This run uses the IHP SG13G2 PDK with a modified .lib file. The gates' delay, capacitance and power values were changed, so the results differ from those of the original IHP SG13G2. The other PDK files (.lef, .gds, wire RC) are unchanged.

File: config.mk
export PLATFORM = ihp-sg13g2
export DESIGN_NAME = toggle_event_monitor_flat
export DESIGN_NICKNAME = d
export VERILOG_FILES = /design/src/rtl/toggle_event_monitor_if.sv /design/src/rtl/toggle_event_monitor.sv /design/src/flat_wrapper.sv
export SDC_FILE = /design/constraint.sdc
export NUM_CORES = 1
export LEC_CHECK = 0
export ABC_AREA = 1
export BUFFER_PORTS_ARGS = -buffer_cell sg13g2_buf_2
export CORE_AREA = 25 25 88 91
export DETAILED_ROUTE_END_ITERATION = 7
export DIE_AREA = 0 0 113 116
export LIB_FILES = /design/modified/sg13g2_stdcell_typ_1p20V_25C.lib
export PLACE_DENSITY = 0.71
export SLEW_MARGIN = 40
export SYNTH_ARGS = -nofsm -noshare
export SYNTH_HDL_FRONTEND = slang
export SYNTH_SLANG_ARGS = --single-unit
File: constraint.sdc
create_clock -name sys_clk -period 2.2 [get_ports sys_clk]
set_input_delay 0.11 -clock sys_clk [delete_from_list [all_inputs] [get_ports sys_clk]]
set_output_delay 0.11 -clock sys_clk [all_outputs]
set_load 0.03 [all_outputs]
File: src/rtl/toggle_event_monitor_if.sv
`default_nettype none
// ============================================================================
//  Module   : toggle_event_monitor_if
//  Brief    : Control and status bundle for toggle_event_monitor.
//             master = controller side, slave = monitor side.
//  Revision : 1.0  initial release
// ============================================================================
interface toggle_event_monitor_if #(
    parameter int CNT_W = 8
);
    logic             enable;
    logic             toggle_in;
    logic [CNT_W-1:0] thresh;
    logic             irq_ack;
    logic             evt_pulse;
    logic [CNT_W-1:0] evt_cnt;
    logic             irq;
    logic             ovf;

    modport master (
        output enable, toggle_in, thresh, irq_ack,
        input  evt_pulse, evt_cnt, irq, ovf
    );

    modport slave (
        input  enable, toggle_in, thresh, irq_ack,
        output evt_pulse, evt_cnt, irq, ovf
    );
endinterface
`default_nettype wire

File: src/rtl/toggle_event_monitor.sv
`default_nettype none
// ============================================================================
//  Module   : toggle_event_monitor
//  Brief    : Detects level changes on an upstream toggle, emits one event
//             pulse per change, counts events in a window (saturating) and
//             raises a sticky irq when the count reaches a threshold.
//             Optional macro TOGGLE_SYNC_EN inserts a 2-flop synchronizer
//             in front of the edge detector for cross-domain toggle sources.
//  Revision : 1.0  initial release
// ============================================================================
module toggle_event_monitor #(
    parameter int CNT_W = 8
) (
    input  wire logic              sys_clk,
    input  wire logic              sys_rst_n,
    toggle_event_monitor_if.slave  mon
);

    localparam logic [1:0] S_IDLE  = 2'd0;
    localparam logic [1:0] S_ARMED = 2'd1;
    localparam logic [1:0] S_FIRED = 2'd2;

    localparam logic [CNT_W-1:0] C_CNT_MAX = '1;
    localparam logic [CNT_W-1:0] C_CNT_ONE = {{(CNT_W-1){1'b0}}, 1'b1};

    logic [1:0]       r_state;
    logic [1:0]       w_state_nxt;
    logic             w_tog_src;
    logic             r_tog_q;
    logic             r_tog_p;
    logic             w_edge;
    logic             w_at_max;
    logic [CNT_W-1:0] w_cnt_sat;
    logic             w_thr_hit;
    logic             r_evt_pulse;
    logic [CNT_W-1:0] r_evt_cnt;
    logic             r_irq;
    logic             r_ovf;
    logic             w_pulse_nxt;
    logic [CNT_W-1:0] w_cnt_nxt;
    logic             w_irq_nxt;
    logic             w_ovf_nxt;

`ifdef TOGGLE_SYNC_EN
    logic r_sync1;
    logic r_sync2;

    // Two-flop synchronizer for a toggle coming from another clock domain
    always_ff @(posedge sys_clk or negedge sys_rst_n) begin
        if (!sys_rst_n) begin
            r_sync1 <= 1'b0;
            r_sync2 <= 1'b0;
        end else begin
            r_sync1 <= mon.toggle_in;
            r_sync2 <= r_sync1;
        end
    end

    assign w_tog_src = r_sync2;
`else
    assign w_tog_src = mon.toggle_in;
`endif

    // Toggle sample pipeline; keeps running in IDLE so stale changes are absorbed
    always_ff @(posedge sys_clk or negedge sys_rst_n) begin
        if (!sys_rst_n) begin
            r_tog_q <= 1'b0;
            r_tog_p <= 1'b0;
        end else begin
            r_tog_q <= w_tog_src;
            r_tog_p <= r_tog_q;
        end
    end

    assign w_edge    = r_tog_q ^ r_tog_p;
    assign w_at_max  = (r_evt_cnt == C_CNT_MAX);
    assign w_cnt_sat = (w_edge && !w_at_max) ? (r_evt_cnt + C_CNT_ONE) : r_evt_cnt;
    // Compare against the count including this cycle's event so irq rises with its pulse
    assign w_thr_hit = (mon.thresh != '0) && (w_cnt_sat >= mon.thresh);

    // State register
    always_ff @(posedge sys_clk or negedge sys_rst_n) begin
        if (!sys_rst_n) begin
            r_state <= S_IDLE;
        end else begin
            r_state <= w_state_nxt;
        end
    end

    // Next-state logic; disable overrides everything including acknowledge
    always_comb begin
        w_state_nxt = r_state;
        if (!mon.enable) begin
            w_state_nxt = S_IDLE;
        end else begin
            case (r_state)
                S_IDLE:  w_state_nxt = S_ARMED;
                S_ARMED: if (w_thr_hit) w_state_nxt = S_FIRED;
                S_FIRED: if (mon.irq_ack) w_state_nxt = S_ARMED;
                default: w_state_nxt = S_IDLE;
            endcase
        end
    end

    // Next values of the registered outputs for the current state
    always_comb begin
        w_pulse_nxt = 1'b0;
        w_cnt_nxt   = '0;
        w_irq_nxt   = 1'b0;
        w_ovf_nxt   = 1'b0;
        if (mon.enable) begin
            case (r_state)
                S_ARMED: begin
                    w_pulse_nxt = w_edge;
                    w_cnt_nxt   = w_cnt_sat;
                    w_ovf_nxt   = r_ovf | (w_edge & w_at_max);
                    w_irq_nxt   = w_thr_hit;
                end
                S_FIRED: begin
                    w_pulse_nxt = w_edge;
                    if (mon.irq_ack) begin
                        // An event coinciding with the ack opens the new window
                        w_cnt_nxt = w_edge ? C_CNT_ONE : '0;
                        w_irq_nxt = 1'b0;
                        w_ovf_nxt = 1'b0;
                    end else begin
                        w_cnt_nxt = w_cnt_sat;
                        w_irq_nxt = 1'b1;
                        w_ovf_nxt = r_ovf | (w_edge & w_at_max);
                    end
                end
                default: begin
                    w_pulse_nxt = 1'b0;
                    w_cnt_nxt   = '0;
                    w_irq_nxt   = 1'b0;
                    w_ovf_nxt   = 1'b0;
                end
            endcase
        end
    end

    // Output registers
    always_ff @(posedge sys_clk or negedge sys_rst_n) begin
        if (!sys_rst_n) begin
            r_evt_pulse <= 1'b0;
            r_evt_cnt   <= '0;
            r_irq       <= 1'b0;
            r_ovf       <= 1'b0;
        end else begin
            r_evt_pulse <= w_pulse_nxt;
            r_evt_cnt   <= w_cnt_nxt;
            r_irq       <= w_irq_nxt;
            r_ovf       <= w_ovf_nxt;
        end
    end

    assign mon.evt_pulse = r_evt_pulse;
    assign mon.evt_cnt   = r_evt_cnt;
    assign mon.irq       = r_irq;
    assign mon.ovf       = r_ovf;

endmodule
`default_nettype wire

File: src/flat_wrapper.sv
// flat-port wrapper written by rule: the top's interface ports become plain ports
module toggle_event_monitor_flat 
#(
    parameter int CNT_W = 8
)
  (sys_clk, sys_rst_n, mon_enable, mon_toggle_in, mon_thresh, mon_irq_ack, mon_evt_pulse, mon_evt_cnt, mon_irq, mon_ovf);
  toggle_event_monitor_if #(.CNT_W(CNT_W)) mon_i ();
  input  wire logic sys_clk;
  input  wire logic sys_rst_n;
  input wire logic [$bits(mon_i.enable)-1:0] mon_enable;
  input wire logic [$bits(mon_i.toggle_in)-1:0] mon_toggle_in;
  input wire logic [$bits(mon_i.thresh)-1:0] mon_thresh;
  input wire logic [$bits(mon_i.irq_ack)-1:0] mon_irq_ack;
  output wire logic [$bits(mon_i.evt_pulse)-1:0] mon_evt_pulse;
  output wire logic [$bits(mon_i.evt_cnt)-1:0] mon_evt_cnt;
  output wire logic [$bits(mon_i.irq)-1:0] mon_irq;
  output wire logic [$bits(mon_i.ovf)-1:0] mon_ovf;
  assign mon_i.enable = mon_enable;
  assign mon_i.toggle_in = mon_toggle_in;
  assign mon_i.thresh = mon_thresh;
  assign mon_i.irq_ack = mon_irq_ack;
  assign mon_evt_pulse = mon_i.evt_pulse;
  assign mon_evt_cnt = mon_i.evt_cnt;
  assign mon_irq = mon_i.irq;
  assign mon_ovf = mon_i.ovf;
  toggle_event_monitor #(.CNT_W(CNT_W)) u_core (.sys_clk(sys_clk), .sys_rst_n(sys_rst_n), .mon(mon_i));
endmodule
File: ihp-sg13g2_excerpts/config.mk
# Some lines of ihp-sg13g2/config.mk
# A value set with ?= is a default, which the design's own settings replace.
export DONT_USE_CELLS += \
sg13g2_lgcp_1 \
sg13g2_sighold \
sg13g2_slgcp_1 \
sg13g2_dfrbp_2
export IO_PLACER_V ?= Metal2
export IO_PLACER_H ?= Metal3
export MIN_ROUTING_LAYER    ?= Metal2
export MAX_ROUTING_LAYER    ?= Metal5
File: ihp-sg13g2_excerpts/tech.lef
# Some lines of ihp-sg13g2/lef/sg13g2_tech.lef
LAYER Metal2
  TYPE ROUTING ;
  DIRECTION VERTICAL ;
  PITCH 0.48 ;
  WIDTH 0.20 ;
END Metal2
LAYER Metal3
  TYPE ROUTING ;
  DIRECTION HORIZONTAL ;
  PITCH 0.42 ;
  WIDTH 0.20 ;
END Metal3
LAYER Metal4
  TYPE ROUTING ;
  DIRECTION VERTICAL ;
  PITCH 0.48 ;
  WIDTH 0.20 ;
END Metal4
LAYER Metal5
  TYPE ROUTING ;
  DIRECTION HORIZONTAL ;
  PITCH 0.42 ;
  WIDTH 0.20 ;
END Metal5
# Some lines of ihp-sg13g2/lef/sg13g2_stdcell.lef
SITE CoreSite
  CLASS CORE ;
  SIZE 0.48 BY 3.78 ;
END CoreSite
File: ihp-sg13g2_excerpts/setRC.tcl
# Some lines of ihp-sg13g2/setRC.tcl
# Resistance in kohm and capacitance in pF, per um of wire. Final timing uses extracted values instead.
set_layer_rc -layer Metal2 -resistance 2.53519E-03 -capacitance 1.69121E-04
set_layer_rc -layer Metal3 -resistance 1.54329E-03 -capacitance 1.82832E-04
set_layer_rc -layer Metal4 -resistance 6.31424E-04 -capacitance 1.66454E-04
set_layer_rc -layer Metal5 -resistance 6.84051E-04 -capacitance 8.57431E-05
set_wire_rc -signal -resistance 2.07259E-03 -capacitance 1.73072E-04
set_wire_rc -clock -resistance 2.48603E-03 -capacitance 1.44812E-04
File: ihp-sg13g2_excerpts/modified/cells.lib
/* modified .lib (not the original values) */
/* An excerpt, not the whole library; the values are the modified ones that the flow read. It holds,
   for a selection of cell families, the type with the most total area after synthesis of the first
   run. It also covers part of the worst setup path after synthesis of the first run. Some of that
   path's arcs have their delay table, with only the index points near the path's slews and loads.
   Of an arc's conditions, only those that set its delay on the path are kept. Further tables are
   examples, with their first few index points only. Everything else is left out. */
/* /design/modified/sg13g2_stdcell_typ_1p20V_25C.lib (modified) */
library (sg13g2_stdcell_typ_1p20V_25C) {
  delay_model : table_lookup;
  capacitive_load_unit (1,pf);
  leakage_power_unit : "1pW";
  time_unit : "1ns";
  voltage_unit : "1V";
  nom_voltage : 1.2;
  power_lut_template (POWER_7x7ds1) {
    variable_1 : input_transition_time;
    variable_2 : total_output_net_capacitance;
  }
  lu_table_template (TIMING_DELAY_7x7ds1) {
    variable_1 : input_net_transition;
    variable_2 : total_output_net_capacitance;
  }
  power_lut_template (passive_POWER_7x1ds1) {
    variable_1 : input_transition_time;
  }
  cell (sg13g2_a21oi_1) {
    area : 9.072;
    cell_leakage_power : 145.386;
    pin (Y) {
      direction : "output";
      function : "!((A1*A2)+B1)";
      max_capacitance : 0.3;
      timing () {
        related_pin : "A1";
        timing_sense : negative_unate;
        timing_type : combinational;
        cell_rise (TIMING_DELAY_7x7ds1) {
          index_1 ("0.0186, 0.0966, 0.174");
          index_2 ("0.001, 0.0234");
          values ( \
            "0.0520703, 0.19836", \
            "0.0806391, 0.23439", \
            "0.0962776, 0.264682" \
          );
        }
      }
    }
    pin (A1) {
      direction : "input";
      capacitance : 0.00277281;
    }
    pin (A2) {
      direction : "input";
      capacitance : 0.00280553;
    }
    pin (B1) {
      direction : "input";
      capacitance : 0.00264803;
    }
  }
  cell (sg13g2_buf_1) {
    area : 7.2576;
    cell_leakage_power : 178.714;
    pin (X) {
      direction : "output";
      function : "A";
      max_capacitance : 0.3;
      timing () {
        related_pin : "A";
        timing_sense : positive_unate;
        timing_type : combinational;
        cell_rise (TIMING_DELAY_7x7ds1) {
          index_1 ("0.0186, 0.0966");
          index_2 ("0.001, 0.0234, 0.039");
          values ( \
            "0.056162, 0.130306, 0.179547", \
            "0.093761, 0.168628, 0.217949" \
          );
        }
      }
    }
    pin (A) {
      direction : "input";
      capacitance : 0.00230866;
    }
  }
  cell (sg13g2_dfrbpq_1) {
    area : 48.9888;
    cell_leakage_power : 735.143;
    pin (Q) {
      direction : "output";
      function : "IQ";
      max_capacitance : 0.3;
      timing () {
        related_pin : "CLK";
        timing_sense : non_unate;
        timing_type : rising_edge;
        cell_rise (TIMING_DELAY_7x7ds1) {
          index_1 ("0.0186, 0.0966, 0.174");
          index_2 ("0.039, 0.0648");
          values ( \
            "0.267521, 0.340109", \
            "0.306165, 0.378392", \
            "0.331958, 0.404174" \
          );
        }
      }
    }
    pin (CLK) {
      direction : "input";
      capacitance : 0.00321283;
      internal_power () {
        rise_power (passive_POWER_7x1ds1) {
          index_1 ("0.0186, 0.0966, 0.174");
          values ( \
            "0.0119305, 0.0115133, 0.0115419" \
          );
        }
      }
    }
    pin (D) {
      direction : "input";
      capacitance : 0.00164676;
    }
    pin (RESET_B) {
      direction : "input";
      capacitance : 0.00590053;
    }
    ff (IQ,IQN) {
      clear : "RESET_B'";
      clocked_on : "CLK";
      next_state : "D";
    }
  }
  cell (sg13g2_inv_1) {
    area : 5.4432;
    cell_leakage_power : 64.2633;
    pin (Y) {
      direction : "output";
      function : "!(A)";
      max_capacitance : 0.3;
      timing () {
        related_pin : "A";
        timing_sense : negative_unate;
        timing_type : combinational;
        cell_rise (TIMING_DELAY_7x7ds1) {
          index_1 ("0.0186, 0.0966");
          index_2 ("0.001, 0.0234");
          values ( \
            "0.0217986, 0.0899907", \
            "0.0422234, 0.135022" \
          );
        }
      }
    }
    pin (A) {
      direction : "input";
      capacitance : 0.00349829;
    }
  }
  cell (sg13g2_nand2_1) {
    area : 7.2576;
    cell_leakage_power : 124.306;
    pin (Y) {
      direction : "output";
      function : "!(A*B)";
      max_capacitance : 0.3;
      timing () {
        related_pin : "A";
        timing_sense : negative_unate;
        timing_type : combinational;
        cell_fall (TIMING_DELAY_7x7ds1) {
          index_1 ("0.0186, 0.0966, 0.174, 0.3294");
          index_2 ("0.001, 0.0234");
          values ( \
            "0.0322598, 0.132832", \
            "0.0566364, 0.177191", \
            "0.0703768, 0.215282", \
            "0.0891674, 0.275156" \
          );
        }
      }
      internal_power () {
        related_pin : "B";
        rise_power (POWER_7x7ds1) {
          index_1 ("0.0186, 0.0966, 0.174");
          index_2 ("0.001, 0.0234");
          values ( \
            "0.00214833, 0.00231082", \
            "0.00198032, 0.00216089", \
            "0.00210844, 0.00209298" \
          );
        }
      }
    }
    pin (A) {
      direction : "input";
      capacitance : 0.00363627;
    }
    pin (B) {
      direction : "input";
      capacitance : 0.00375243;
    }
  }
  cell (sg13g2_nand3_1) {
    area : 9.072;
    pin (Y) {
      direction : "output";
      function : "!(A*B*C)";
      max_capacitance : 0.3;
      timing () {
        related_pin : "A";
        timing_sense : negative_unate;
        timing_type : combinational;
        cell_rise (TIMING_DELAY_7x7ds1) {
          index_1 ("0.0186, 0.0966, 0.174");
          index_2 ("0.0234, 0.039");
          values ( \
            "0.0956443, 0.14191", \
            "0.141634, 0.189387", \
            "0.17818, 0.231436" \
          );
        }
      }
    }
    pin (A) {
      direction : "input";
      capacitance : 0.00362851;
    }
    pin (B) {
      direction : "input";
      capacitance : 0.00379196;
    }
    pin (C) {
      direction : "input";
      capacitance : 0.00375375;
    }
  }
  cell (sg13g2_nor2_1) {
    area : 7.2576;
    cell_leakage_power : 105.313;
    pin (Y) {
      direction : "output";
      function : "!(A+B)";
      max_capacitance : 0.3;
      timing () {
        related_pin : "B";
        timing_sense : negative_unate;
        timing_type : combinational;
        cell_rise (TIMING_DELAY_7x7ds1) {
          index_1 ("0.0186, 0.0966, 0.174");
          index_2 ("0.001, 0.0234");
          values ( \
            "0.0333171, 0.157811", \
            "0.0548192, 0.190997", \
            "0.0664337, 0.222262" \
          );
        }
      }
      internal_power () {
        related_pin : "B";
        rise_power (POWER_7x7ds1) {
          index_1 ("0.0186, 0.0966");
          index_2 ("0.001, 0.0234, 0.039");
          values ( \
            "0.00334937, 0.00397583, 0.00397959", \
            "0.00322429, 0.00359603, 0.00364929" \
          );
        }
      }
    }
    pin (A) {
      direction : "input";
      capacitance : 0.0035576;
    }
    pin (B) {
      direction : "input";
      capacitance : 0.0034153;
    }
  }
  cell (sg13g2_nor2b_2) {
    area : 12.7008;
    pin (Y) {
      direction : "output";
      function : "!(A+!B_N)";
      max_capacitance : 0.6;
      timing () {
        related_pin : "A";
        timing_sense : negative_unate;
        timing_type : combinational;
        cell_rise (TIMING_DELAY_7x7ds1) {
          index_1 ("0.0186, 0.0966");
          index_2 ("0.001, 0.0468");
          values ( \
            "0.0288786, 0.156903", \
            "0.048227, 0.190108" \
          );
        }
      }
      timing () {
        related_pin : "B_N";
        timing_sense : positive_unate;
        timing_type : combinational;
        cell_fall (TIMING_DELAY_7x7ds1) {
          index_1 ("0.0186, 0.0966");
          index_2 ("0.001, 0.0468");
          values ( \
            "0.0658466, 0.12199", \
            "0.10043, 0.15756" \
          );
        }
      }
    }
    pin (A) {
      direction : "input";
      capacitance : 0.00663583;
    }
    pin (B_N) {
      direction : "input";
      capacitance : 0.00313615;
    }
  }
  cell (sg13g2_o21ai_1) {
    area : 9.072;
    cell_leakage_power : 203.89;
    pin (Y) {
      direction : "output";
      function : "!((A1+A2)*B1)";
      max_capacitance : 0.3;
      timing () {
        related_pin : "A1";
        timing_sense : negative_unate;
        timing_type : combinational;
        cell_rise (TIMING_DELAY_7x7ds1) {
          index_1 ("0.0186, 0.0966, 0.174");
          index_2 ("0.001, 0.0234");
          values ( \
            "0.0761993, 0.254935", \
            "0.108697, 0.291876", \
            "0.129828, 0.323492" \
          );
        }
      }
    }
    pin (A1) {
      direction : "input";
      capacitance : 0.00293325;
    }
    pin (A2) {
      direction : "input";
      capacitance : 0.00290632;
    }
    pin (B1) {
      direction : "input";
      capacitance : 0.00279238;
    }
  }
  cell (sg13g2_xnor2_1) {
    area : 14.5152;
    cell_leakage_power : 218.139;
    pin (Y) {
      direction : "output";
      function : "!(A^B)";
      max_capacitance : 0.3;
      timing () {
        related_pin : "B";
        timing_sense : positive_unate;
        timing_type : combinational;
        when : "A";
        cell_fall (TIMING_DELAY_7x7ds1) {
          index_1 ("0.0186, 0.0966, 0.174");
          index_2 ("0.001, 0.0234");
          values ( \
            "0.0942413, 0.213779", \
            "0.136185, 0.258884", \
            "0.16342, 0.287634" \
          );
        }
      }
    }
    pin (A) {
      direction : "input";
      capacitance : 0.00522826;
    }
    pin (B) {
      direction : "input";
      capacitance : 0.00473213;
    }
  }
}
(results with the modified .lib)
The excerpt's cells in the synthesized netlist of the first run --
Instances and area:
- dfrbpq_1 | count 15, area of all instances 734.8 um^2
- nor2_1 | count 28, area of all instances 203.2 um^2
- nand2_1 | count 15, area of all instances 108.9 um^2
- inv_1 | count 11, area of all instances 59.9 um^2
- nor2b_2 | count 4, area of all instances 50.8 um^2
- a21oi_1 | count 4, area of all instances 36.3 um^2
- nand3_1 | count 4, area of all instances 36.3 um^2
- xnor2_1 | count 2, area of all instances 29.0 um^2
- o21ai_1 | count 3, area of all instances 27.2 um^2
- buf_1 | count 1, area of all instances 7.3 um^2
- other types (9) | count 20, area of all instances 208.6 um^2
- total | count 107, area of all instances 1502.2 um^2

Cell delays on the worst setup path before layout of the first run --
OpenSTA, ideal clock, no wires.
Start of the path: path kind register -> register, launch clock arrival 0.0000 ns
Arc by arc:
- dfrbpq_1 | timing arc CLK to Q, edges rise to rise, input transition 0.0000 ns, load 0.0412 pF, cell delay 0.2644 ns
- nand2_1 | timing arc A to Y, edges rise to fall, input transition 0.1760 ns, load 0.0172 pF, cell delay 0.1756 ns
- nor2_1 | timing arc A to Y, edges fall to rise, input transition 0.1403 ns, load 0.0076 pF, cell delay 0.1094 ns
- nand2_1 | timing arc A to Y, edges rise to fall, input transition 0.0870 ns, load 0.0177 pF, cell delay 0.1415 ns
- nand3_1 | timing arc A to Y, edges fall to rise, input transition 0.1248 ns, load 0.0274 pF, cell delay 0.1677 ns
- nor3_2 | timing arc C to Y, edges rise to fall, input transition 0.1660 ns, load 0.0118 pF, cell delay 0.0722 ns
- xnor2_1 | timing arc B to Y, edges fall to fall, input transition 0.0502 ns, load 0.0094 pF, cell delay 0.1564 ns
- nor2_1 | timing arc B to Y, edges fall to rise, input transition 0.1145 ns, load 0.0068 pF, cell delay 0.0940 ns
- nor2b_2 | timing arc A to Y, edges rise to fall, input transition 0.0844 ns, load 0.0031 pF, cell delay 0.0375 ns
- nor2b_2 | timing arc B_N to Y, edges fall to fall, input transition 0.0235 ns, load 0.0033 pF, cell delay 0.0709 ns
- nor2b_1 | timing arc A to Y, edges fall to rise, input transition 0.0220 ns, load 0.0068 pF, cell delay 0.0667 ns
- nor2b_2 | timing arc A to Y, edges rise to fall, input transition 0.0705 ns, load 0.0064 pF, cell delay 0.0392 ns
- nor2b_2 | timing arc A to Y, edges fall to rise, input transition 0.0264 ns, load 0.0098 pF, cell delay 0.0557 ns
- nor2_2 | timing arc B to Y, edges rise to fall, input transition 0.0561 ns, load 0.0067 pF, cell delay 0.0361 ns
- nor2_1 | timing arc B to Y, edges fall to rise, input transition 0.0320 ns, load 0.0016 pF, cell delay 0.0406 ns
At the end point: data arrival time 1.5278 ns, required time 2.0756 ns, path slack 0.5478 ns

(results with the modified .lib)
==> reports/qor.csv, run 1 <==
stage,metric,value,unit
power,PD cells,328,nW/um2
finish,Antenna Cells,0,
yosys,warning count from the yosys run,1,
routing,wire length per cell,21.1,um
routing,drt first-iter violations,49,
power,clock power share,21.5,%
place,cell count after placement,132,
routing,WL Metal2,1.75,mm
timing,relative slew slack,88.3,%
die,Die ar.,13100,um2
routing,WL Metal3,1.16,mm
timing,# setup viols final,0,
clocking,number of CTS-inserted buffers,5,
timing,FMAX,542,MHz
power,Flop pwr share,69.1,%
routing,drt drc,0,
job,max-cap violations,0,
global_routing,largest net degree at the start of global routing,9,
place,area post-placement,1730,um2
worst_setup_path,CP max stage cell,nand3_1,
finish,Area Growth Syn to Fin,19.3,%
place,Post-DP HPWL,2.42,mm
timing,final period utilization,83.8,%
power,Net Sw Power,0.0961,mW
finish,share of cells above drive strength 1,25.2,%
status,status,"finished, final reports clean",
worst_setup_path,crit path DAT,1920,ps
power,Tot Pwr,0.589,mW
clocking,total of cells resized after clock tree synthesis,0,
die,die outline width,113,um
worst_setup_path,Crit. End Element,register,
place,Port Buffers,23,
die,Initial Util,37.5,%
worst_setup_path,Critical Path Fanout Max,6,
clocking,# clock sinks,15,
yosys,sequential element share of the synthesized area,48.9,%
global_routing,initial antenna violation count,0,
timing,Final Skew,6.46,ps
timing,Worst-Margin Slew,295,ps
timing,unrepaired setup endpoints after global routing,no,
routing,final antenna-violating net count,0,
yosys,"Cell Area, Synth",1500,um2
power,LEAKAGE,220,nW
die,chip height,116,um
yosys,Yosys cell types,19,
worst_setup_path,Critical Path RT,2270,ps
yosys,"Avg Cell Area, Syn",14.0,um2
finish,"commonest cells after routing, fill and taps aside","nor2_1, buf_2, nand2_1, dfrbpq_1, inv_1",
die,std cell rows,17,
routing,Metal4 WL post-DR,28,um
finish,"Non-Filler Cell Area, Final",1790,um2
routing,via count,742,
worst_setup_path,cell mode on critical path,nor2b_2,
global_routing,vias in the first global route,779,
clocking,setup repair bufs after CTS,0,
timing,sum of negative setup slack,0,ps
timing,minimum clock period after layout,1840,ps
yosys,Yosys top cell by area,dfrbpq_1,
worst_hold_path,Hold/Removal Path Class,in -> reg,
clocking,worst skew pair latency,210,ps
yosys,Mapped Nets,120,
global_routing,Total Routing Usage GR,3.40,%
worst_setup_path,Crit Path Class,reg -> reg,
yosys,largest cells by area after synthesis,"dfrbpq_1, nor2_1, nand2_1",
global_routing,first-pass GRT wire length,4.69,mm
yosys,share of Yosys cell area claimed by the top area cell type,48.9,%
power,Comb pwr share,9.4,%
clocking,clock root cell,buf_2,
timing,final hold slack,117,ps
worst_setup_path,top cell family by delay on the critical path,simple AND/OR/NAND/NOR gates,
timing,Max Slew Vio Count,0,
timing,pins over their fanout limit,0,
yosys,Mapped Cells,107,
clocking,Clock transition at path regs,60,ps
routing,"wirelength, routed",2.94,mm
power,internal power,0.492,mW
routing,DR vias/cell,5.34,
die,core area,4010,um2
timing,Fin. Hold Viols,0,
worst_setup_path,CP Cell Sequence,nand2_1 > nor2_1 > nand2_1 > nand3_1 > nor3_2 > xnor2_1 > nor2_1 > nor2b_2 > nor2b_2 > nor2b_1 > nor2b_2 > nor2b_2 > o21ai_1,
die,I/O Pins,24,
power,Peak VDD IR,1990,uV
worst_setup_path,crit-path max cell delay,290,ps
place,gpl congestion,0.496,
die,# Taps,0,
clocking,TritonCTS clock tree,done,
clocking,H-Tree Level Count,2,
yosys,Synth Register Bits,15,
global_routing,remaining global-route overflow,0,
clocking,Clock Path Buffers,2,
power,Switching Share,16.3,%
routing,drt pass-1 iters,4,
finish,final cell count without fillers,139,
finish,Final nets,153,
worst_setup_path,CP bufs+invs,0,
worst_setup_path,Startpoint Class,register,
sequential cells by signal, summed over array words and instances (netlist names):
| signal | cells |
|---|---|
| u_core.mon.ovf | 1 |
| u_core.mon.irq | 1 |
| u_core.r_tog_q | 1 |
| u_core.mon.evt_cnt | 8 |
| u_core.r_tog_p | 1 |
| u_core.mon.evt_pulse | 1 |
| u_core.r_state | 2 |
what timing repair did:
item,CTS,global route
hold buffers,1,0
hold endpoints to repair,1,0
endpoints found under the setup margin,0,0
worst paths after layout:
check | startpoint | endpoint | slack [ps] | cells after the start
min reg2reg | u_core.r_tog_q$_DFF_PN0_ | u_core.r_tog_p$_DFF_PN0_ | 230 | 0
min in group asynchronous | sys_rst_n | u_core.mon.evt_cnt[6]$_DFF_PN0_ | 170 | 1
max reg2reg | u_core.mon.evt_cnt[2]$_DFF_PN0_ | u_core.r_state[0]$_DFFE_PN0P_ | 360 | 13
max in group asynchronous | sys_rst_n | u_core.mon.ovf$_DFF_PN0_ | 1650 | 2
max | u_core.mon.evt_cnt[2]$_DFF_PN0_ | u_core.r_state[0]$_DFFE_PN0P_ | 360 | 13
min | mon_irq_ack | u_core.mon.evt_cnt[0]$_DFF_PN0_ | 120 | 3
worst min-delay path, delay by kind of cell:
kind / cells / cell delay [ps]
AOI/OAI and AO/OA: 1 / 50
buffers and inverters: 1 / 80
and+or+nand+nor: 1 / 60
routing by layer:
layer   up-vias  global-route usage [%]  part of all wire (%)
Metal2      321                    9.18                    60
Metal3        6                    4.84                    39
Metal1      415                       -                     -
Metal5        -                       0                     0
Metal4        0                       0                  0.95
power by group through the flow:
stage	clock network [mW]	logic (mW)	registers, mW
after floorplan	0	0.0257	0.416
after global placement	0	0.0535	0.413
after detailed placement	0	0.0538	0.413
after CTS	0.130	0.0554	0.407
after global routing	0.140	0.0607	0.407
final	0.127	0.0553	0.407
cell usage after synthesis:
master    count
nor2_1       28
dfrbpq_1     15
nand2_1      15
inv_1        11
nor2b_1       6
a21oi_1       4
nand3_1       4
nor2b_2       4
o21ai_1       3
a22oi_1       2
nand2b_1      2
nand4_1       2
nor2_2        2
nor3_1        2
nor4_1        2
xnor2_1       2
buf_1         1
nor3_2        1
xor2_1        1
kinds of logic after synthesis:
family	Yosys count	synth area share (%)
flops	15	48.9
xor+xnor	3	2.90
simple gates	68	38.0
buf+inv	12	4.47
compound gates	9	5.67
per-stage QoR:
step / worst slack (ps) / utilization [%]
3_3_place_gp: 482 / 43.0
2_1_floorplan: 548 / -
5_1_grt: 121 / 44.7
6_report: 356 / 44.7
4_1_cts: 371 / 44.7
3_5_place_dp: 407 / 43.0
area by class of cell:
cell class	count	area [um2]
Fill cell	254	2220
Timing Repair Buffer	27	247
Sequential cell	15	735
Clock inverter	1	5.44
Clock buffer	5	45.4
Inverter	11	59.9
Multi-Input combinational cell	80	700
Power figures use the tool's default switching activity.
==> run 2: changes to the inputs <==
--- a/config.mk
+++ b/config.mk
@@ -5,13 +5,13 @@
 export SDC_FILE = /design/constraint.sdc
 export NUM_CORES = 1
 export LEC_CHECK = 0
-export ABC_AREA = 1
+export ABC_AREA = 0
 export BUFFER_PORTS_ARGS = -buffer_cell sg13g2_buf_2
-export CORE_AREA = 25 25 88 91
+export CORE_MARGIN = 25
+export CORE_UTILIZATION = 50
 export DETAILED_ROUTE_END_ITERATION = 7
-export DIE_AREA = 0 0 113 116
 export LIB_FILES = /design/modified/sg13g2_stdcell_typ_1p20V_25C.lib
-export PLACE_DENSITY = 0.71
+export PLACE_DENSITY = 0.87
 export SLEW_MARGIN = 40
 export SYNTH_ARGS = -nofsm -noshare
 export SYNTH_HDL_FRONTEND = slang
==> constraint.sdc (replaced) <==
create_clock -name sys_clk -period 1.5 [get_ports sys_clk]
set_input_delay 0.075 -clock sys_clk [delete_from_list [all_inputs] [get_ports sys_clk]]
set_output_delay 0.075 -clock sys_clk [all_outputs]
set_load 0.03 [all_outputs]
(results with the modified .lib)
==> run 2 against run 1 <==
Via count increased by 64%; hold slack got worse by 57 ps; clock skew increased by 1.7 ps; clock power increased by 69%; clock-buffer cell count increased by 2; flip-flop and latch count unchanged; critical path depth decreased by 4; sequential power increased by 45%; largest cell class is now multi-input gates.
==> reports/qor.csv, run 2 <==
stage,metric,value,unit,change
worst_setup_path,Crit. End Element,register,,
clocking,# clock sinks,15,,unchanged
finish,"Non-Filler Cell Area, Final",2390,um2,+33%
yosys,Mapped Nets,155,,+29%
power,PD cells,387,nW/um2,+18%
timing,relative slew slack,87.7,%,-0.52 points
finish,final cell count without fillers,191,,+37%
routing,"wirelength, routed",4.60,mm,+57%
timing,setup ws final,18.8,ps,-338 ps
finish,max reg flops,8,,unchanged
global_routing,initial antenna violation count,0,,unchanged
die,# Taps,0,,unchanged
die,I/O Pins,24,,unchanged
yosys,most common cell in the netlist,nor2_1,,
global_routing,first-pass GRT wire length,7.43,mm,+58%
timing,FMAX,675,MHz,+24%
routing,wire length per cell,24.1,um,+14%
finish,Area Growth Syn to Fin,20.4,%,
worst_setup_path,worst r2r src,u_core.r_tog_q$_DFF_PN0_,,
job,max-cap violations,0,,unchanged
yosys,Yosys cell types,30,,+11
worst_hold_path,Min-Delay Endpoint,u_core.mon.evt_pulse$_DFF_PN0_,,
die,std cell rows,16,,-1
yosys,largest cells by area after synthesis,"dfrbpq_1, nor2_1, a21oi_1",,
routing,drt first-iter violations,156,,+220%
timing,Final Skew,8.18,ps,+1.72 ps
clocking,Clock Path Buffers,2,,unchanged
clocking,clock root cell,buf_2,,
yosys,most frequent cells after synthesis,"nor2_1, dfrbpq_1, a21oi_1, nor2b_1, nor3_1",,
global_routing,Total Routing Usage GR,5.38,%,+2.0 points
routing,final antenna-violating net count,0,,unchanged
finish,Layout fillers,209,,-18%
timing,unrepaired setup endpoints after global routing,yes,,
power,LEAKAGE,146,nW,-34%
finish,"commonest non-fill, non-tap cell in the layout",buf_2,,
place,cell count after placement,179,,+36%
yosys,warning count from the yosys run,1,,unchanged
place,Setup WS pre-CTS,-22.3,ps,-430 ps
clocking,H-Tree Level Count,2,,unchanged
routing,drt drc,0,,unchanged
timing,Worst-Margin Slew,307,ps,+13.0 ps
worst_hold_path,worst hold path depth,2,,-1
finish,"commonest cells after routing, fill and taps aside","buf_2, buf_1, nor2_1",,
routing,DR vias/cell,6.36,,+19%
die,Die ar.,12800,um2,-2.6%
clocking,number of CTS-inserted buffers,5,,unchanged
global_routing,remaining global-route overflow,0,,unchanged
timing,Fin. Hold Viols,0,,unchanged
yosys,Synth Register Bits,15,,unchanged
finish,Final nets,203,,+33%
worst_setup_path,Crit Path Class,reg -> reg,,
routing,drt pass-1 iters,4,,unchanged
worst_hold_path,Hold Startpoint,mon_enable,,
worst_setup_path,R2R setup slack,20,ps,-340 ps
die,core area,3770,um2,-5.9%
worst_setup_path,R2R Path End,u_core.mon.irq$_DFF_PN0_,,
timing,final period utilization,98.7,%,+15 points
worst_hold_path,Hold/Removal Path Class,in -> reg,,
clocking,Clock transition at path regs,60,ps,about the same
global_routing,largest net degree at the start of global routing,9,,unchanged
die,chip height,113,um,-2.6%
yosys,share of Yosys cell area claimed by the top area cell type,37.0,%,-12 points
worst_setup_path,Critical Path Fanout Max,8,,+2
yosys,main flop type after synthesis,dfrbpq_1,,
place,Port Buffers,23,,unchanged
global_routing,vias in the first global route,1168,,+50%
clocking,worst skew pair latency,220,ps,about the same
finish,share of cells above drive strength 1,21.5,%,-3.7 points
worst_setup_path,Critical Path RT,1600,ps,-670 ps
place,area post-placement,2270,um2,+31%
worst_setup_path,crit path DAT,1580,ps,-340 ps
yosys,"Avg Cell Area, Syn",14.0,um2,-0.44%
timing,Max Slew Vio Count,0,,unchanged
yosys,"Cell Area, Synth",1980,um2,+32%
routing,via count,1215,,+64%
timing,# setup viols final,0,,unchanged
clocking,TritonCTS clock tree,done,,
yosys,sequential element share of the synthesized area,37.0,%,-12 points
worst_setup_path,worst reg2reg path depth,9,,-4
timing,minimum clock period after layout,1480,ps,-362 ps
die,Initial Util,52.6,%,+15 points
place,Post-DP HPWL,3.72,mm,+53%
worst_setup_path,Startpoint Class,register,,
status,status,"finished, final reports clean",,
yosys,Mapped Cells,142,,+33%
power,Peak VDD IR,3410,uV,+71%
yosys,Yosys top cell by area,dfrbpq_1,,
die,die outline width,113,um,about the same
timing,pins over their fanout limit,0,,unchanged
finish,Antenna Cells,0,,unchanged
place,gpl congestion,0.493,,-0.64%
-- run 2: cell count changes after synthesis, sizes merged, moves of 3 or more --
cell   delta
a21o      +3
a21oi     +9
a22oi     +4
and2      +6
buf       +7
inv       -4
mux2      +3
nand2     -8
nand4     +5
nor2     -12
nor3      +7
o21ai     +5
-- run 2: layout make-up --
class / instances / area (um2) / share of cell area, %
clock inverters: 1 / 5.44 / 0.228
inverters: 7 / 38.1 / 1.59
flip-flops and latches: 15 / 744 / 31.1
repair buffers: 49 / 426 / 17.8
multi-input cells: 112 / 1120 / 46.7
clock buffers: 7 / 59.9 / 2.51
-- run 2: what timing repair did --
| item | 4_1_cts | 5_1_grt |
|---|---|---|
| pin swaps | 1 | 5 |
| setup buffers | 3 | 0 |
| endpoints found under the setup margin | 3 | 3 |
| resized for setup | 1 | 4 |
| hold buffers | 1 | 0 |
| endpoints found under the hold margin | 1 | 0 |
-- run 2: stage by stage --
step | util (%) | setup TNS (ps) | total power [mW] | hold slack, ps
finish | 63.3 | 0 | 0.925 | 60.0
global route | 63.3 | -142 | 0.963 | 31.7
CTS | 63.0 | 0 | 0.928 | 43.3
detailed placement | 60.0 | -52.3 | 0.710 | 178
global placement | 60.0 | 0 | 0.707 | 176
floorplan | - | 0 | 0.666 | 108
-- run 2: per-layer routing --
layer | vias up | wire length (um) | GRT usage (%)
Metal3 | 64 | 1800 | 7.10
Metal5 | - | 0 | 0
Metal2 | 538 | 2390 | 15.2
Metal1 | 613 | - | -
Metal4 | 0 | 417 | 0.264
-- run 2: critical path, cell delays in order, from the launching register on --
cell and delay [ps]:
dfrbpq_2 200, xor2_1 160, buf_2 150, buf_8 100
nand3_1 110, a22oi_1 120, o21ai_1 80, or3_1 240
a21oi_2 100, a21o_1 100
-- run 2: worst max-delay path by stage --
stage	startpoint	end	cells past startpoint
floorplan	u_core.mon.evt_cnt[7]$_DFF_PN0_	u_core.mon.irq$_DFF_PN0_	9
global placement	u_core.r_tog_p$_DFF_PN0_	u_core.mon.irq$_DFF_PN0_	9
detailed placement	u_core.r_tog_q$_DFF_PN0_	u_core.r_state[1]$_DFFE_PN0P_	9
CTS	u_core.r_tog_q$_DFF_PN0_	u_core.r_state[1]$_DFFE_PN0P_	9
global route	u_core.r_tog_q$_DFF_PN0_	u_core.r_state[1]$_DFFE_PN0P_	9
finish	u_core.r_tog_q$_DFF_PN0_	u_core.mon.irq$_DFF_PN0_	9
-- run 2: kinds of logic (layout without fill, tap and decap cells) --
logic type	count (synthesis)	count (layout)	synth area share, %
AO/OA/AOI/OAI	32	32	16.5
XOR/XNOR	3	3	2.19
buffers and inverters	15	64	7.50
flip-flops	15	15	37.0
multiplexers	3	3	2.74
AND/OR/NAND/NOR	74	74	34.0
-- run 2: where the power goes --
group	switching (mW)	internal [mW]
registers	0.00390	0.587
logic	0.0554	0.0634
clock network	0.102	0.112
==> run 3: changes to the inputs <==
--- a/config.mk
+++ b/config.mk
@@ -5,13 +5,13 @@
 export SDC_FILE = /design/constraint.sdc
 export NUM_CORES = 1
 export LEC_CHECK = 0
-export ABC_AREA = 0
+export ABC_AREA = 1
 export BUFFER_PORTS_ARGS = -buffer_cell sg13g2_buf_2
-export CORE_MARGIN = 25
-export CORE_UTILIZATION = 50
+export CORE_AREA = 25 25 88 91
 export DETAILED_ROUTE_END_ITERATION = 7
+export DIE_AREA = 0 0 113 116
 export LIB_FILES = /design/modified/sg13g2_stdcell_typ_1p20V_25C.lib
-export PLACE_DENSITY = 0.87
+export PLACE_DENSITY = 0.74
 export SLEW_MARGIN = 40
 export SYNTH_ARGS = -nofsm -noshare
 export SYNTH_HDL_FRONTEND = slang
(results with the modified .lib)
==> run 3 against run 2 <==
Setup slack worse by 47 ps; clock skew up 1.6 ps; highest routed layer unchanged; sequential share of layout area up 6.3 points; maximum frequency down 3.0%; the run now ends with setup timing unresolved.
==> reports/qor.csv, run 3 (synthesis results as in run 1) <==
stage,metric,value,unit,change
global_routing,Total Routing Usage GR,3.65,%,-1.7 points
timing,Fin. Hold Viols,0,,unchanged
timing,unrepaired setup endpoints after global routing,yes,,
global_routing,remaining global-route overflow,0,,unchanged
clocking,number of CTS-inserted buffers,5,,unchanged
power,Peak VDD IR,3300,uV,-3.3%
worst_setup_path,Critical Path Fanout Max,6,,-2
die,I/O Pins,24,,unchanged
timing,Final Skew,9.82,ps,+1.63 ps
worst_setup_path,CP max stage cell,dfrbpq_1,,
routing,DR vias/cell,5.17,,-19%
worst_setup_path,Crit. End Element,register,,
power,LEAKAGE,202,nW,+38%
worst_setup_path,crit path DAT,1620,ps,+40 ps
timing,Max Slew Vio Count,0,,unchanged
worst_setup_path,crit-path max cell delay,200,ps,-40 ps
routing,"wirelength, routed",3.22,mm,-30%
place,cell count after placement,143,,-20%
global_routing,vias in the first global route,792,,-32%
worst_setup_path,CP startpoint,u_core.r_tog_p$_DFF_PN0_,,
clocking,Clock Path Buffers,2,,unchanged
worst_setup_path,cell mode on critical path,nor2b_2,,
routing,drt pass-1 iters,4,,unchanged
die,Die ar.,13100,um2,+2.6%
finish,"commonest non-fill, non-tap cell in the layout",buf_2,,
status,status,finished with violations,,
global_routing,largest net degree at the start of global routing,9,,unchanged
power,PD cells,443,nW/um2,+14%
finish,Final nets,173,,-15%
worst_setup_path,worst reg2reg path depth,11,,+2
finish,final cell count without fillers,159,,-17%
routing,drt drc,0,,unchanged
timing,Worst-Margin Slew,324,ps,+16.8 ps
clocking,TritonCTS clock tree,done,,
clocking,worst skew pair latency,220,ps,about the same
worst_setup_path,worst r2r src,u_core.r_tog_p$_DFF_PN0_,,
place,gpl congestion,0.491,,-0.47%
timing,final period utilization,102,%,+3.1 points
die,# Taps,0,,unchanged
worst_hold_path,Hold/Removal Path Class,in -> reg,,
worst_setup_path,Startpoint Class,register,,
die,die outline width,113,um,about the same
die,chip height,116,um,+2.7%
worst_setup_path,crit path to,u_core.mon.irq$_DFF_PN0_,,
clocking,Clock transition at path regs,70,ps,about the same
place,Setup WS pre-CTS,-45.3,ps,-22.9 ps
clocking,# clock sinks,15,,unchanged
job,max-cap violations,0,,unchanged
worst_setup_path,Critical Path RT,1590,ps,about the same
finish,max reg flops,8,,unchanged
clocking,clock root cell,buf_2,,
routing,drt first-iter violations,66,,-58%
finish,"commonest cells after routing, fill and taps aside","buf_2, nor2_1, buf_1",,
worst_setup_path,R2R Path End,u_core.mon.irq$_DFF_PN0_,,
place,Port Buffers,23,,unchanged
routing,final antenna-violating net count,0,,unchanged
global_routing,first-pass GRT wire length,4.99,mm,-33%
status,violated checks,setup timing,,
die,core area,4010,um2,+6.2%
timing,relative slew slack,87.1,%,-0.67 points
routing,wire length per cell,20.2,um,-16%
worst_setup_path,Crit Path Class,reg -> reg,,
timing,pins over their fanout limit,0,,unchanged
timing,setup ws final,-27.7,ps,-46.5 ps
worst_hold_path,Hold Startpoint,mon_irq_ack,,
die,std cell rows,17,,+1
finish,share of cells above drive strength 1,28.3,%,+6.8 points
timing,minimum clock period after layout,1530,ps,+46.5 ps
timing,# setup viols final,3,,+3
routing,via count,822,,-32%
finish,Antenna Cells,0,,unchanged
worst_setup_path,CP Cell Sequence,xor2_1 > nand3_1 > buf_8 > nand2b_1 > xnor2_1 > a22oi_1 > nor2b_2 > nor2b_2 > nor2b_2 > nor2_2 > nor2_1,,
timing,FMAX,655,MHz,-3.0%
die,Initial Util,37.5,%,-15 points
finish,Area Growth Syn to Fin,31.8,%,
worst_setup_path,R2R setup slack,-30,ps,-50 ps
global_routing,initial antenna violation count,0,,unchanged
place,Post-DP HPWL,2.53,mm,-32%
clocking,H-Tree Level Count,2,,unchanged
run 3: changes by cell type in the layout (fill, tap and decap cells not counted), moves of 5 or more:
cell and change:
a21oi_1 -9, and2_1 -6, nand2_1 +7, nand4_1 -5, nor2_1 +9, nor2b_1 -6, nor2b_2 +5, nor3_1 -5
o21ai_1 -5
run 3: critical path: cells and delay by family (launching register included):
family,cells,cell delay [ps]
AOI/OAI and AO/OA,1,130
xor gates and xnor gates,2,360
buffers and inverters,1,140
DFF,1,200
and+or+nand+nor,7,580
run 3: metrics by stage:
step                cell area, um2  util, %  total power, mW  setup TNS (ps)  hold slack [ps]
global placement              1830     45.5            0.686            -105              184
finish                        1980     49.4            0.876           -72.9             79.7
floorplan                     1510        -            0.648            -395              108
detailed placement            1830     45.5            0.687            -129              178
CTS                           1960     48.8            0.878            -108             68.9
global route                  1980     49.4            0.905            -560             56.3
run 3: worst min path at each step:
stage / end / slack [ps] / cells after the start
detailed placement: u_core.r_tog_q$_DFF_PN0_ / 180 / 1
floorplan: u_core.r_tog_q$_DFF_PN0_ / 110 / 0
finish: u_core.mon.evt_cnt[0]$_DFF_PN0_ / 80 / 3
global placement: u_core.r_tog_q$_DFF_PN0_ / 180 / 1
global route: u_core.mon.evt_cnt[0]$_DFF_PN0_ / 60 / 3
CTS: u_core.mon.evt_cnt[0]$_DFF_PN0_ / 70 / 3
run 3: layer usage:
layer / share of wire [%] / wire length (um) / GRT usage, % / vias to the layer above
Metal1: - / - / - / 455
Metal2: 60 / 1940 / 10.4 / 345
Metal3: 37 / 1180 / 4.76 / 22
Metal4: 2.8 / 91 / 0 / 0
Metal5: 0 / 0 / 0 / -
run 3: layout make-up:
type                            instances  area [um2]
Fill cell                             254        2030
Sequential cell                        15         740
Multi-Input combinational cell         80         717
Timing Repair Buffer                   47         412
Inverter                               11        59.9
Clock buffer                            5        45.4
Clock inverter                          1        5.44
run 3: timing repair:
action,in CTS,in global routing
cloned,0,0
setup buffers,8,1
pin swaps,5,2
hold endpoints to repair,1,0
endpoints found under the setup margin,3,4
resized for setup,2,6
hold buffers,1,0
run 3: power breakdown:
part | internal (mW) | switching, mW | total (mW)
Sequential | 0.593 | 0.00326 | 0.596
Combinational | 0.0411 | 0.0447 | 0.0858
Clock | 0.0921 | 0.102 | 0.195
